**src/rtl/crossbar_switch_alloc.sv**
```systemverilog
// 5x5 crossbar switch allocator: per-output owner + round-robin pointer, 1-cycle grant latency.
// Optional U-turn path (input p -> output p for p=0..3) enabled by defining XBAR_UTURN_EN.
module crossbar_switch_alloc (
  input  logic        clk_i,
  input  logic        rst_i,
  input  logic [4:0]  req_i,
  input  logic [14:0] dest_i,
  output logic [4:0]  gnt_o,
  output logic [2:0]  n_cs_sel_demux_o,
  output logic [2:0]  s_cs_sel_demux_o,
  output logic [2:0]  w_cs_sel_demux_o,
  output logic [2:0]  e_cs_sel_demux_o,
  output logic [2:0]  l_cs_sel_demux_o,
  output logic [2:0]  n_cs_sel_mux_o,
  output logic [2:0]  s_cs_sel_mux_o,
  output logic [2:0]  w_cs_sel_mux_o,
  output logic [2:0]  e_cs_sel_mux_o,
  output logic [2:0]  l_cs_sel_mux_o,
  output logic [4:0]  out_vld_o,
  output logic        err_o
);

  logic [4:0]       gnt_q, gnt_d;
  logic [4:0][2:0]  dest_q, dest_d;
  logic [4:0]       own_vld_q, own_vld_d;
  logic [4:0][2:0]  own_q, own_d;
  logic [4:0][2:0]  ptr_q, ptr_d;
  logic [4:0]       seen_q, seen_d;
  logic             err_q, err_d;

  logic [4:0][2:0]  din;
  logic [4:0]       legal;
  logic [4:0]       rel;
  logic [4:0]       elig;
  logic [4:0]       illegal;

  always_comb begin
    for (int unsigned p = 0; p < 5; p++) begin
      din[p]   = dest_i[3*p +: 3];
      legal[p] = (din[p] <= 3'd4);
`ifndef XBAR_UTURN_EN
      if (p < 4 && din[p] == 3'(p)) legal[p] = 1'b0;
`endif
    end
    rel     = gnt_q & ~req_i;
    elig    = req_i & ~gnt_q & legal;
    illegal = req_i & ~gnt_q & ~legal;
  end

  always_comb begin : next_state
    logic        freeing;
    logic        found;
    int unsigned idx;
    int unsigned k;
    gnt_d     = gnt_q;
    dest_d    = dest_q;
    own_vld_d = own_vld_q;
    own_d     = own_q;
    ptr_d     = ptr_q;
    freeing   = 1'b0;
    found     = 1'b0;
    idx       = 0;
    k         = 0;

    for (int unsigned p = 0; p < 5; p++) begin
      if (rel[p]) begin
        gnt_d[p]  = 1'b0;
        dest_d[p] = '0;
      end
    end

    // A releasing output is treated as free this edge so it can be handed over with no idle cycle;
    // the releaser cannot win because its request is low.
    for (int unsigned o = 0; o < 5; o++) begin
      freeing = 1'b0;
      for (int unsigned p = 0; p < 5; p++) begin
        if (own_vld_q[o] && own_q[o] == 3'(p) && rel[p]) freeing = 1'b1;
      end
      if (freeing) begin
        own_vld_d[o] = 1'b0;
        own_d[o]     = '0;
      end
      if (!own_vld_q[o] || freeing) begin
        found = 1'b0;
        k     = 0;
        for (int unsigned i = 0; i < 5; i++) begin
          idx = 32'(ptr_q[o]) + i;
          if (idx >= 5) idx = idx - 5;
          if (!found && elig[idx] && din[idx] == 3'(o)) begin
            found = 1'b1;
            k     = idx;
          end
        end
        if (found) begin
          own_vld_d[o] = 1'b1;
          own_d[o]     = 3'(k);
          ptr_d[o]     = (k == 4) ? '0 : 3'(k + 1);
          gnt_d[k]     = 1'b1;
          dest_d[k]    = 3'(o);
        end
      end
    end
  end

  // seen_q remembers an already-reported illegal request until req drops.
  always_comb begin
    seen_d = req_i & (seen_q | illegal);
    err_d  = |(illegal & ~seen_q);
  end

  always_ff @(posedge clk_i or posedge rst_i) begin
    if (rst_i) begin
      gnt_q     <= '0;
      dest_q    <= '0;
      own_vld_q <= '0;
      own_q     <= '0;
      ptr_q     <= '0;
      seen_q    <= '0;
      err_q     <= 1'b0;
    end else begin
      gnt_q     <= gnt_d;
      dest_q    <= dest_d;
      own_vld_q <= own_vld_d;
      own_q     <= own_d;
      ptr_q     <= ptr_d;
      seen_q    <= seen_d;
      err_q     <= err_d;
    end
  end

  assign gnt_o            = gnt_q;
  assign out_vld_o        = own_vld_q;
  assign err_o            = err_q;
  assign n_cs_sel_demux_o = dest_q[0];
  assign s_cs_sel_demux_o = dest_q[1];
  assign w_cs_sel_demux_o = dest_q[2];
  assign e_cs_sel_demux_o = dest_q[3];
  assign l_cs_sel_demux_o = dest_q[4];
  assign n_cs_sel_mux_o   = own_q[0];
  assign s_cs_sel_mux_o   = own_q[1];
  assign w_cs_sel_mux_o   = own_q[2];
  assign e_cs_sel_mux_o   = own_q[3];
  assign l_cs_sel_mux_o   = own_q[4];

endmodule

```
**config.mk**
```make
export PLATFORM = asap7
export DESIGN_NAME = crossbar_switch_alloc
export DESIGN_NICKNAME = d
export VERILOG_FILES = /design/src/rtl/crossbar_switch_alloc.sv
export SDC_FILE = /design/constraint.sdc
export NUM_CORES = 1
export LEC_CHECK = 0
export BUFFER_PORTS_ARGS = -buffer_cell BUFx2_ASAP7_75t_R
export CAP_MARGIN = 20
export CORE_MARGIN = 0.5
export CORE_UTILIZATION = 50
export CORNER = TC
export CTS_CLUSTER_DIAMETER = 40
export DETAILED_ROUTE_END_ITERATION = 8
export PLACE_DENSITY = 0.74
export SLEW_MARGIN = 20
export SYNTH_ARGS = -nofsm -noshare
export SYNTH_HDL_FRONTEND = slang
export SYNTH_SLANG_ARGS = --single-unit
```
**constraint.sdc**
```tcl
# times in ps, capacitances in fF
create_clock -name clk_i -period 710 [get_ports clk_i]
set_input_delay 35.5 -clock clk_i [delete_from_list [all_inputs] [get_ports clk_i]]
set_output_delay 35.5 -clock clk_i [all_outputs]
set_load 2 [all_outputs]
```
==> metrics.txt, run 1 <==
vias in the first global route between 8000 and 9000; Worst Max-Slew Pin Slew between 150 and 200 ps; design area approximately 120 sq um; clock network fraction of design power roughly two fifths; Syn Area/Cell ~0.12 sq um; clock slew seen by the registers of the worst setup and hold paths between 20 and 25 ps; Final Hold Fails 0; Slowest cell on crit path DFFASRHQNx1; post-synthesis adder-cell area fraction less than 1%; Yosys reg bits 60; top cell type's share of synthesized area about 20%; Inserted Clock Buffers 9; Fmax about 1800 MHz; most frequent cells in the layout INVx1 (92), AO21x1 (70), AND2x2 (66), BUFx2 (63); Max VDD drop 0.9878 mV; Logic pwr share approximately a quarter; Setup Skew ~4.7 ps; # rows 55; drt total wl between 3000 and 4000 um; Yosys top cell by area DFFASRHQNx1; CP Launch Type register; Arr. time, crit path a little over 600 ps; die area between 200 and 300 sq um; Post-CTS Resized 0; Root Buffer BUFx4; DR DRC count 0; Ports between 60 and 70; Clock Path Buffers 2; yosys synthesis warning count 1; sequential-to-total area share from yosys stat between 20 and 25%; 1st-pass router iterations 4; area growth from synthesis to layout 7.111%; ratio of total power to cell area approximately 1800 nW/um^2; WP data required ~770 ps; CTS sink count 60; final setup TNS 0 ps; Nets ~1100; RSZ-0062 raised after global routing false; CP Cell Sequence INVx1 -> AND2x2 -> AO221x1 -> AO21x1 -> AO32x1 -> NOR3x1 -> AO32x1 -> OR4x1 -> OR3x1 -> AO32x1; hold_buf cts 0; Chip Height 15.96 um; switching share of total power 34.45%; gr ovfl total 0; Static Leakage roughly 110 nW; Compound-Gate Fraction of Synth Area between 30% and 40%; port bufs 62; vias per cell roughly 8.9; CTS tree done; number of diodes 0; commonest non-fill, non-tap cell in the layout INVx1; Die Span X roughly 16 um; H-tree Lvls 3; CP Class register to register; Int Pwr ~0.00014 W; vias 10250; routability cong. between 0.6 and 0.7; final setup violation count 0; later-pin clock latency in the skew report around 64 ps; Placement Cell Area between 100 and 150 sq um; DP HPWL 2328 um; global-route wire length before repair between 4000 and 5000 um; top cells by area, synth DFFASRHQNx1 (20%), AO21x1 (5.5%), AND2x2 (5.2%); largest net degree at the start of global routing slightly above 60; Max-Slew Margin vs Limit around 38%; crit end category register; DR WL/cell around 2.6 um; status finished, final reports clean; Synth Cell Area between 100 and 150 sq um; crit path max fanout 13; Psw approximately 0.000073 W; Tot GR Track Use between 10 and 15%; final cycle utilization of the critical path about four fifths; Max Transition Viols Final 0; crit path time final about 560 ps; Starting Density about half; Unique masters post-synth 43; core area between 200 and 250 sq um; fillers 1253; CP peak stage delay ~100 ps; Seq pwr share 36.2%; cell mode on critical path AO32x1; largest family of logic cells by synthesized area simple AND/OR/NAND/NOR gates; setup bufs post-CTS 0; xor and xnor area share after synthesis roughly 1.4%; Mapped Cells 954; initial DRC count about 330; worst hold path type input pin to register; share of layout cells above drive strength 1 between 20% and 30%; Routed Antenna Nets 0; Simple-Gate Fraction of Synth Area a little over a third; Max Cap Viol 0
-- per-stage QoR --
stage / hold WS [ps] / cells / worst slack (ps) / utilization [%] / total power (W)
4_1_cts: 0.3824 / 1152 / 154.4 / 54.18 / 0.0002103
2_1_floorplan: 39.54 / 1013 / 262.9 / - / 0.0001202
5_1_grt: 0.4826 / 1152 / 133.1 / 54.18 / 0.0002164
3_5_place_dp: 59.25 / 1136 / 159.0 / 53.33 / 0.0001279
6_report: 3.667 / 1152 / 146.5 / 54.18 / 0.0002114
3_3_place_gp: 58.12 / 1136 / 163.8 / 53.33 / 0.0001277
-- flip-flops by register name, indices dropped and copies added (netlist names), 5 cells and up --
name,count
gnt_o,5
out_vld_o,5
ptr_q,14
seen_q,5
-- cell families (layout without fill, tap and decap cells) --
family,count (synthesis),count (layout)
AND/OR/NAND/NOR,424,424
AO/OA/AOI/OAI,303,303
buffers and inverters,153,182
flip-flops,60,60
XOR/XNOR,10,10
adder cells (fa/ha/maj),3,3
other,1,60
-- power by group through the flow --
stage,clock network (W),registers [W],logic [W]
finish,0.0000845,0.0000766,0.0000504
global route,0.0000877,0.0000767,0.0000520
CTS,0.0000844,0.0000766,0.0000493
detailed placement,0,0.0000788,0.0000492
global placement,0,0.0000787,0.0000490
floorplan,0,0.0000787,0.0000416
-- cells in the mapped netlist (all sizes together) --
library cell and count:
AND3 45, AOI21 22, AO21 70, DFFASRHQN 60
AO22 6, AO31 5, NOR3 13, AND5 18
OR2 28, OAI21 26, TIEHI 1, INV 94
AOI22 5, OA33 2, OR3 45, OA31 8
MAJ 3, AO222 2, AO211 9, AO32 25
XNOR2 9, AND4 32, XOR2 1, NAND3 5
AOI211 14, OR4 44, OAI22 7, NOR2 54
OA22 4, OR5 16, AO221 15, AOI221 3
AND2 66, BUF 59, NAND2 58, OA21 47
OA211 33
-- layer usage --
layer | GRT usage, % | up-vias | wire length, um
M1 | - | 3674 | -
M2 | 34.14 | 5523 | 1027
M3 | 27.76 | 973 | 1475
M4 | 4.028 | 79 | 482
M5 | 1.992 | 4 | 52
M6 | 0 | 0 | 3
M7 | 0 | - | 0
-- final cells by class --
type | instances | area (sq um) | share of cell area [%]
Clock buffer | 14 | 1.720 | 1.435
Clock inverter | 2 | 0.1750 | 0.1459
Multi-Input combinational cell | 740 | 79.90 | 66.63
Inverter | 94 | 4.155 | 3.465
Sequential cell | 60 | 22.74 | 18.97
Tap cell | 110 | 3.208 | 2.675
Timing Repair Buffer | 72 | 5.395 | 4.498
Tie cell | 60 | 2.624 | 2.188
-- worst max-delay path: cells and delay by family (launching register included) --
family,cells,cell delay [ps]
AO/OA/AOI/OAI,5,181
buffers and inverters,1,74
flip-flops,1,99
AND/OR/NAND/NOR,4,196
-- worst paths after layout --
kind / endpoint / from / slack, ps / cells after the start
max: w_cs_sel_demux_o[1] / ptr_q[14] / 147 / 10
min: seen_q[2] / req_i[2] / 4 / 3
max reg2reg: w_cs_sel_demux_o[1] / ptr_q[14] / 147 / 10
min reg2reg: seen_q[2] / seen_q[2] / 61 / 1
max in group asynchronous: ptr_q[5] / rst_i / 639 / 3
min in group asynchronous: w_cs_sel_mux_o[1] / rst_i / 25 / 3
(Power assumes the default switching activity.)
==> run 2, diff against run 1 <==
--- a/config.mk
+++ b/config.mk
@@ -12,7 +12,7 @@
 export CORNER = TC
 export CTS_CLUSTER_DIAMETER = 40
 export DETAILED_ROUTE_END_ITERATION = 8
-export PLACE_DENSITY = 0.74
+export PLACE_DENSITY = 0.77
 export SLEW_MARGIN = 20
 export SYNTH_ARGS = -nofsm -noshare
 export SYNTH_HDL_FRONTEND = slang
==> constraint.sdc (replaced) <==
# times in ps, capacitances in fF
create_clock -name clk_i -period 470 [get_ports clk_i]
set_input_delay 23.5 -clock clk_i [delete_from_list [all_inputs] [get_ports clk_i]]
set_output_delay 23.5 -clock clk_i [all_outputs]
set_load 2 [all_outputs]
==> run 2 against run 1 <==
The flow now finishes with violations (negative setup slack). Global-route usage grew 0.46 points. Critical endpoint is now gnt_o[1]. Critical path type unchanged. First-iteration DRC count grew 13%. Via count grew 4.4%. Power grew 58%. Sequential cell count is the same. Utilization grew 4.1 points. Cell area grew 7.5%. Die area is the same. Sequential share of layout area shrank 1.3 points.
==> metrics.txt, run 2 (synthesis gave the netlist of run 1 again) <==
# rows 55 (unchanged); CP Class register to register; Max Transition Viols Final 0 (unchanged); die area 254.8 sq um (unchanged); worst setup margin -4.989 ps (-151.5 ps); number of diodes 0 (unchanged); crit end category register; DP HPWL 2476 um (+6.4%); pre-CTS WS -15.52 ps (-174.5 ps); ratio of total power to cell area 2590 nW/um^2 (+47%); Max-Slew Margin vs Limit 33.54% (-4.1 points); utilization after layout 58.27% (+4.1 points); port bufs 62 (unchanged); Routed Antenna Nets 0 (unchanged); crit path time final 475.0 ps (-88.49 ps); WL M4 531 um (+10%); global-route wire length before repair 4767 um (+2.9%); area growth from synthesis to layout 15.20%; routability cong. 0.6633 (+8.6%); Starting Density 50.59% (unchanged); CP Launch Type register; final cycle utilization of the critical path 101.1% (+22 points); vias in the first global route 9023 (+4.0%); switching share of total power 34.30% (-0.15 points); Biggest register ptr_q; Tot GR Track Use 14.39% (+0.46 points); vias per cell 8.615 (-3.2%); Logic pwr share 24.9% (+1.1 points); Max VDD drop 1.246 mV (+26%); failing checks negative setup slack; core area 221.3 sq um (unchanged); Psw 0.0001145 W (+57%); clock network fraction of design power 40.5% (+0.5 points); share of layout cells above drive strength 1 36.28% (+6.5 points); worst hold path type input pin to register; Hold WS 4.499 ps (+0.8319 ps); crit path max fanout 10 (-3); Inserted Clock Buffers 9 (unchanged); Clock Path Buffers 2 (unchanged); 1st-pass router iterations 6 (+2); Fmax 2105 MHz (+19%); Chip Height 15.96 um (unchanged); Max Cap Viol 0 (unchanged); DR DRC count 0 (unchanged); WL M2 1017 um (-0.97%); later-pin clock latency in the skew report 64 ps (about the same); clock slew seen by the registers of the worst setup and hold paths 23 ps (about the same); Setup Skew 4.347 ps (-0.3934 ps); Ports 63 (unchanged); initial DRC count 377 (+13%); commonest non-fill, non-tap cell in the layout INVx1; largest net degree at the start of global routing 44 (-28%); Seq pwr share 34.6% (-1.6 points); Nets 1150 (+8.6%); drt total wl 3158 um (+3.9%); final setup violation count 2 (+2); H-tree Lvls 3 (unchanged); Root Buffer BUFx4; WP data required 527 ps (-240 ps); Arr. time, crit path 532 ps (-88 ps); Int Pwr 0.0002193 W (+58%); most frequent cells in the layout INVx1 (90), BUFx3 (84), AO21x1 (70), BUFx2 (69), AND2x2 (64); DR WL/cell 2.541 um (-3.7%); Worst Max-Slew Pin Slew 212.7 ps (+13.25 ps); Die Span X 15.96 um (unchanged); Power, Total 0.0003340 W (+58%); RSZ-0062 raised after global routing true; max reg flops 14 (unchanged); CTS tree done; M3 WL 1558 um (+5.6%); vias 10710 (+4.4%); Static Leakage 129.3 nW (+17%); CTS sink count 60 (unchanged); gr ovfl total 0 (unchanged); Final Hold Fails 0 (unchanged); status finished with violations
## run 2: power by group through the flow
stage | combinational (W) | sequential [W] | clock [W]
4_1_cts | 0.0000802 | 0.000116 | 0.000135
3_3_place_gp | 0.0000784 | 0.000119 | 0
5_1_grt | 0.0000857 | 0.000116 | 0.000141
2_1_floorplan | 0.0000627 | 0.000119 | 0
3_5_place_dp | 0.0000788 | 0.000119 | 0
6_report | 0.0000831 | 0.000116 | 0.000135
## run 2: routing by layer
metal / vias up / share of wire, % / track usage [%]
M1: 3859 / - / -
M2: 5653 / 32 / 34.46
M3: 1124 / 49 / 29.09
M4: 71 / 17 / 4.210
M5: 2 / 1.6 / 2.353
M6: 0 / 0 / 0
M7: - / 0 / 0
## run 2: worst paths after layout
check	from	endpoint	slack, ps	cells after the start
max in group asynchronous	rst_i	e_cs_sel_mux_o[1]	326	4
worst min-delay path	req_i[3]	seen_q[3]	4	3
worst max-delay path	ptr_q[0]	gnt_o[1]	-5	11
min in group asynchronous	rst_i	w_cs_sel_mux_o[0]	14	3
worst min register to register	seen_q[2]	seen_q[2]	58	1
worst max register to register	ptr_q[0]	gnt_o[1]	-5	11
## run 2: critical path, stage by stage, from the launching register on
cell         delay, ps
DFFASRHQNx1         85
BUFx3               32
BUFx2               33
OR4x1               39
OA211x2             38
AOI211x1            26
OA21x2              29
AND5x1              41
OR5x1               26
NOR2x1              35
AO32x1              43
OR4x1               38
## run 2: timing repair
action | 4_1_cts | 5_1_grt
setup endpoints to repair | 13 | 12
cloned | 1 | 2
pin swaps | 4 | 15
hold buffers | 4 | 1
gates resized for setup | 4 | 10
setup buffers | 4 | 14
endpoints found under the hold margin | 4 | 4
## run 2: final cells by class
class / count / area (sq um)
Timing Repair Buffer: 162 / 13.69
Fill cell: 1147 / 92.35
Tap cell: 110 / 3.208
Inverter: 94 / 4.184
Sequential cell: 60 / 22.74
Multi-Input combinational cell: 741 / 80.51
Tie cell: 60 / 2.624
Clock inverter: 3 / 0.2770
Clock buffer: 13 / 1.735
## run 2: stage by stage
stage          setup TNS (ps)  std cells  cell area, sq um
3_5_place_dp           -56.33       1201             124.2
4_1_cts                -2.218       1226             127.1
6_report               -5.745       1243             129.0
3_3_place_gp           -54.96       1201             124.2
2_1_floorplan               0       1013             114.5
5_1_grt                -19.95       1243             129.0
==> run 3, diff against run 2 <==
--- a/config.mk
+++ b/config.mk
@@ -5,14 +5,15 @@
 export SDC_FILE = /design/constraint.sdc
 export NUM_CORES = 1
 export LEC_CHECK = 0
-export BUFFER_PORTS_ARGS = -buffer_cell BUFx2_ASAP7_75t_R
 export CAP_MARGIN = 20
 export CORE_MARGIN = 0.5
 export CORE_UTILIZATION = 50
 export CORNER = TC
 export CTS_CLUSTER_DIAMETER = 40
 export DETAILED_ROUTE_END_ITERATION = 8
-export PLACE_DENSITY = 0.77
+export DONT_BUFFER_PORTS = 1
+export PLACE_DENSITY = 0.74
+export RECOVER_POWER = 25
 export SLEW_MARGIN = 20
 export SYNTH_ARGS = -nofsm -noshare
 export SYNTH_HDL_FRONTEND = slang
==> constraint.sdc (replaced) <==
# times in ps, capacitances in fF
create_clock -name clk_i -period 470 [get_ports clk_i]
set_input_delay 0 -clock clk_i [delete_from_list [all_inputs] [get_ports clk_i]]
set_output_delay 0 -clock clk_i [all_outputs]
set_load 2 [all_outputs]
==> run 3 against run 2 <==
The flow still finishes with violations (negative setup slack). Global-route usage rose by 0.51 points. Worst setup slack improved by 4.7 ps. Sequential share of layout area up 0.52 points. Power down 8.1%. Utilization is 1.7 points lower. Sequential power barely moved. Clock power decreased by 12%.
==> metrics.txt, run 3 (synthesis gave the netlist of run 1 again) <==
number of diodes 0 (unchanged); Arr. time, crit path 528 ps (-4 ps); port bufs 0 (-100%); Static Leakage 123.7 nW (-4.3%); Starting Density 50.59% (unchanged); die area 254.8 sq um (unchanged); M2 usage 35.49% (+1.0 points); hold path cells 3 (unchanged); FF-to-FF path depth 11 (unchanged); later-pin clock latency in the skew report 64 ps (about the same); Worst Max-Slew Pin Slew 280.7 ps (+68.04 ps); worst hold path type input pin to register; initial DRC count 318 (-16%); DP HPWL 2454 um (-0.88%); drt total wl 3246 um (+2.8%); DR DRC count 0 (unchanged); DR WL/cell 2.710 um (+6.6%); gr ovfl total 0 (unchanged); worst setup margin -0.2773 ps (+4.712 ps); r2r startpoint ptr_q[0]; Die Span X 15.96 um (unchanged); setup slack, reg-to-reg -0.3 ps (+5 ps); status finished with violations; Max-Slew Margin vs Limit 12.28% (-21 points); M3 GRT Util 29.02% (-0.070 points); routability cong. 0.6287 (-5.2%); Chip Height 15.96 um (unchanged); Max VDD drop 1.469 mV (+18%); Nets 1105 (-3.9%); Ports 63 (unchanged); Inserted Clock Buffers 9 (unchanged); commonest non-fill, non-tap cell in the layout INVx1; final setup violation count 1 (-1); vias in the first global route 8955 (-0.75%); CP Class register to register; Biggest register ptr_q; GRT Max-Usage Layer M2; Root Buffer BUFx4; Tot GR Track Use 14.90% (+0.51 points); largest net degree at the start of global routing 61 (+39%); CP Launch Type register; WL M4 558 um (+5.1%); 1st-pass router iterations 4 (-2); failing checks negative setup slack; crit end category register; Worst Hold Path EP err_o; Max Transition Viols Final 0 (unchanged); core area 221.3 sq um (unchanged); area growth from synthesis to layout 11.93%; Final Hold Fails 0 (unchanged); crit path time final 470.3 ps (-4.712 ps); Clock Path Buffers 2 (unchanged); Routed Antenna Nets 0 (unchanged); CTS tree done; H-tree Lvls 3 (unchanged); max reg flops 14 (unchanged); clock slew seen by the registers of the worst setup and hold paths 24 ps (+2 ps); Critical R2R Capture gnt_o[3]; WP data required 528 ps (about the same); vias per cell 8.791 (+2.0%); Max Cap Viol 0 (unchanged); most frequent cells in the layout INVx1 (87), BUFx3 (71), AO21x1 (70), AND2x2 (65); ratio of total power to cell area 2449 nW/um^2 (-5.4%); share of layout cells above drive strength 1 34.01% (-2.3 points); crit path max fanout 11 (+1); Setup Skew 4.130 ps (-0.2166 ps); Fmax 2126 MHz (+1.0%); CTS sink count 60 (unchanged); Power, Total 0.0003069 W (-8.1%); vias 10530 (-1.7%); M3 WL 1540 um (-1.2%); utilization after layout 56.62% (-1.7 points); global-route wire length before repair 4902 um (+2.8%); WL M2 1061 um (+4.3%); final cycle utilization of the critical path 100.1% (-1.0 points); # rows 55 (unchanged); M4 capacity usage during global routing 5.149% (+0.94 points); Hold Startpoint dest_i[11]
==> run 3: cell count changes in the layout (fill, tap and decap cells not counted), sizes merged <==
cell and delta:
BUF -47, OR4 -1, INV +3
==> run 3: area by class of cell <==
class,instances,area (sq um)
Sequential cell,60,22.74
Inverter,94,4.228
Tie cell,60,2.624
Clock inverter,6,0.5686
Clock buffer,10,1.123
Multi-Input combinational cell,740,80.38
Tap cell,110,3.208
Timing Repair Buffer,118,10.44
Fill cell,1217,96.01
==> run 3: how the worst max path moves through the flow <==
stage / start / endpoint / slack, ps / cells past startpoint
after floorplan: gnt_o[2] / e_cs_sel_demux_o[1] / 23 / 11
after global placement: gnt_o[2] / gnt_o[3] / -7 / 11
after detailed placement: ptr_q[12] / w_cs_sel_demux_o[1] / -9 / 10
after CTS: ptr_q[3] / gnt_o[3] / 1 / 11
after global routing: ptr_q[3] / gnt_o[3] / -2 / 11
final: ptr_q[0] / gnt_o[3] / -0.3 / 11
==> run 3: per-layer routing <==
layer,up-vias,share of wire (%)
M2,5616,33
M6,0,0.031
M5,2,2.6
M7,-,0
M3,1053,47
M1,3765,-
M4,96,17
==> run 3: metrics by stage <==
step	instances	hold WS, ps	cell area [sq um]	setup WS, ps	TNS [ps]
floorplan	1013	4.036	114.5	22.90	0
global placement	1132	8.117	119.0	-7.037	-17.70
detailed placement	1132	7.511	119.0	-8.966	-37.72
CTS	1183	2.640	123.4	1.167	0
global route	1198	0.4577	125.3	-2.344	-5.123
finish	1198	4.806	125.3	-0.2773	-0.2773
==> run 3: where the power goes <==
part	internal, W	total, W	switching [W]	leakage [nW]
combinational	0.0000301	0.0000728	0.0000425	111
clock	0.0000503	0.000119	0.0000682	2.07
sequential	0.000114	0.000116	0.00000181	10.7
total	0.000194	0.000307	0.000113	124
==> run 3: worst max-delay path, stage by stage (launching register included) <==
cell	delay, ps
DFFASRHQNx1	69
BUFx6f	29
OR2x2	33
AO21x1	24
AO21x1	21
AO32x1	39
OR3x2	46
AND5x1	27
OR5x1	49
OA211x2	45
OR3x1	40
AO221x1	37
==> run 3: what timing repair did <==
item                       4_1_cts  5_1_grt
hold endpoints to repair        83        0
setup endpoints to repair       15       11
gates resized for setup          4       11
cloned                           0        1
setup buffers                    1       14
hold buffers                    34        0
pin swaps                        1       15
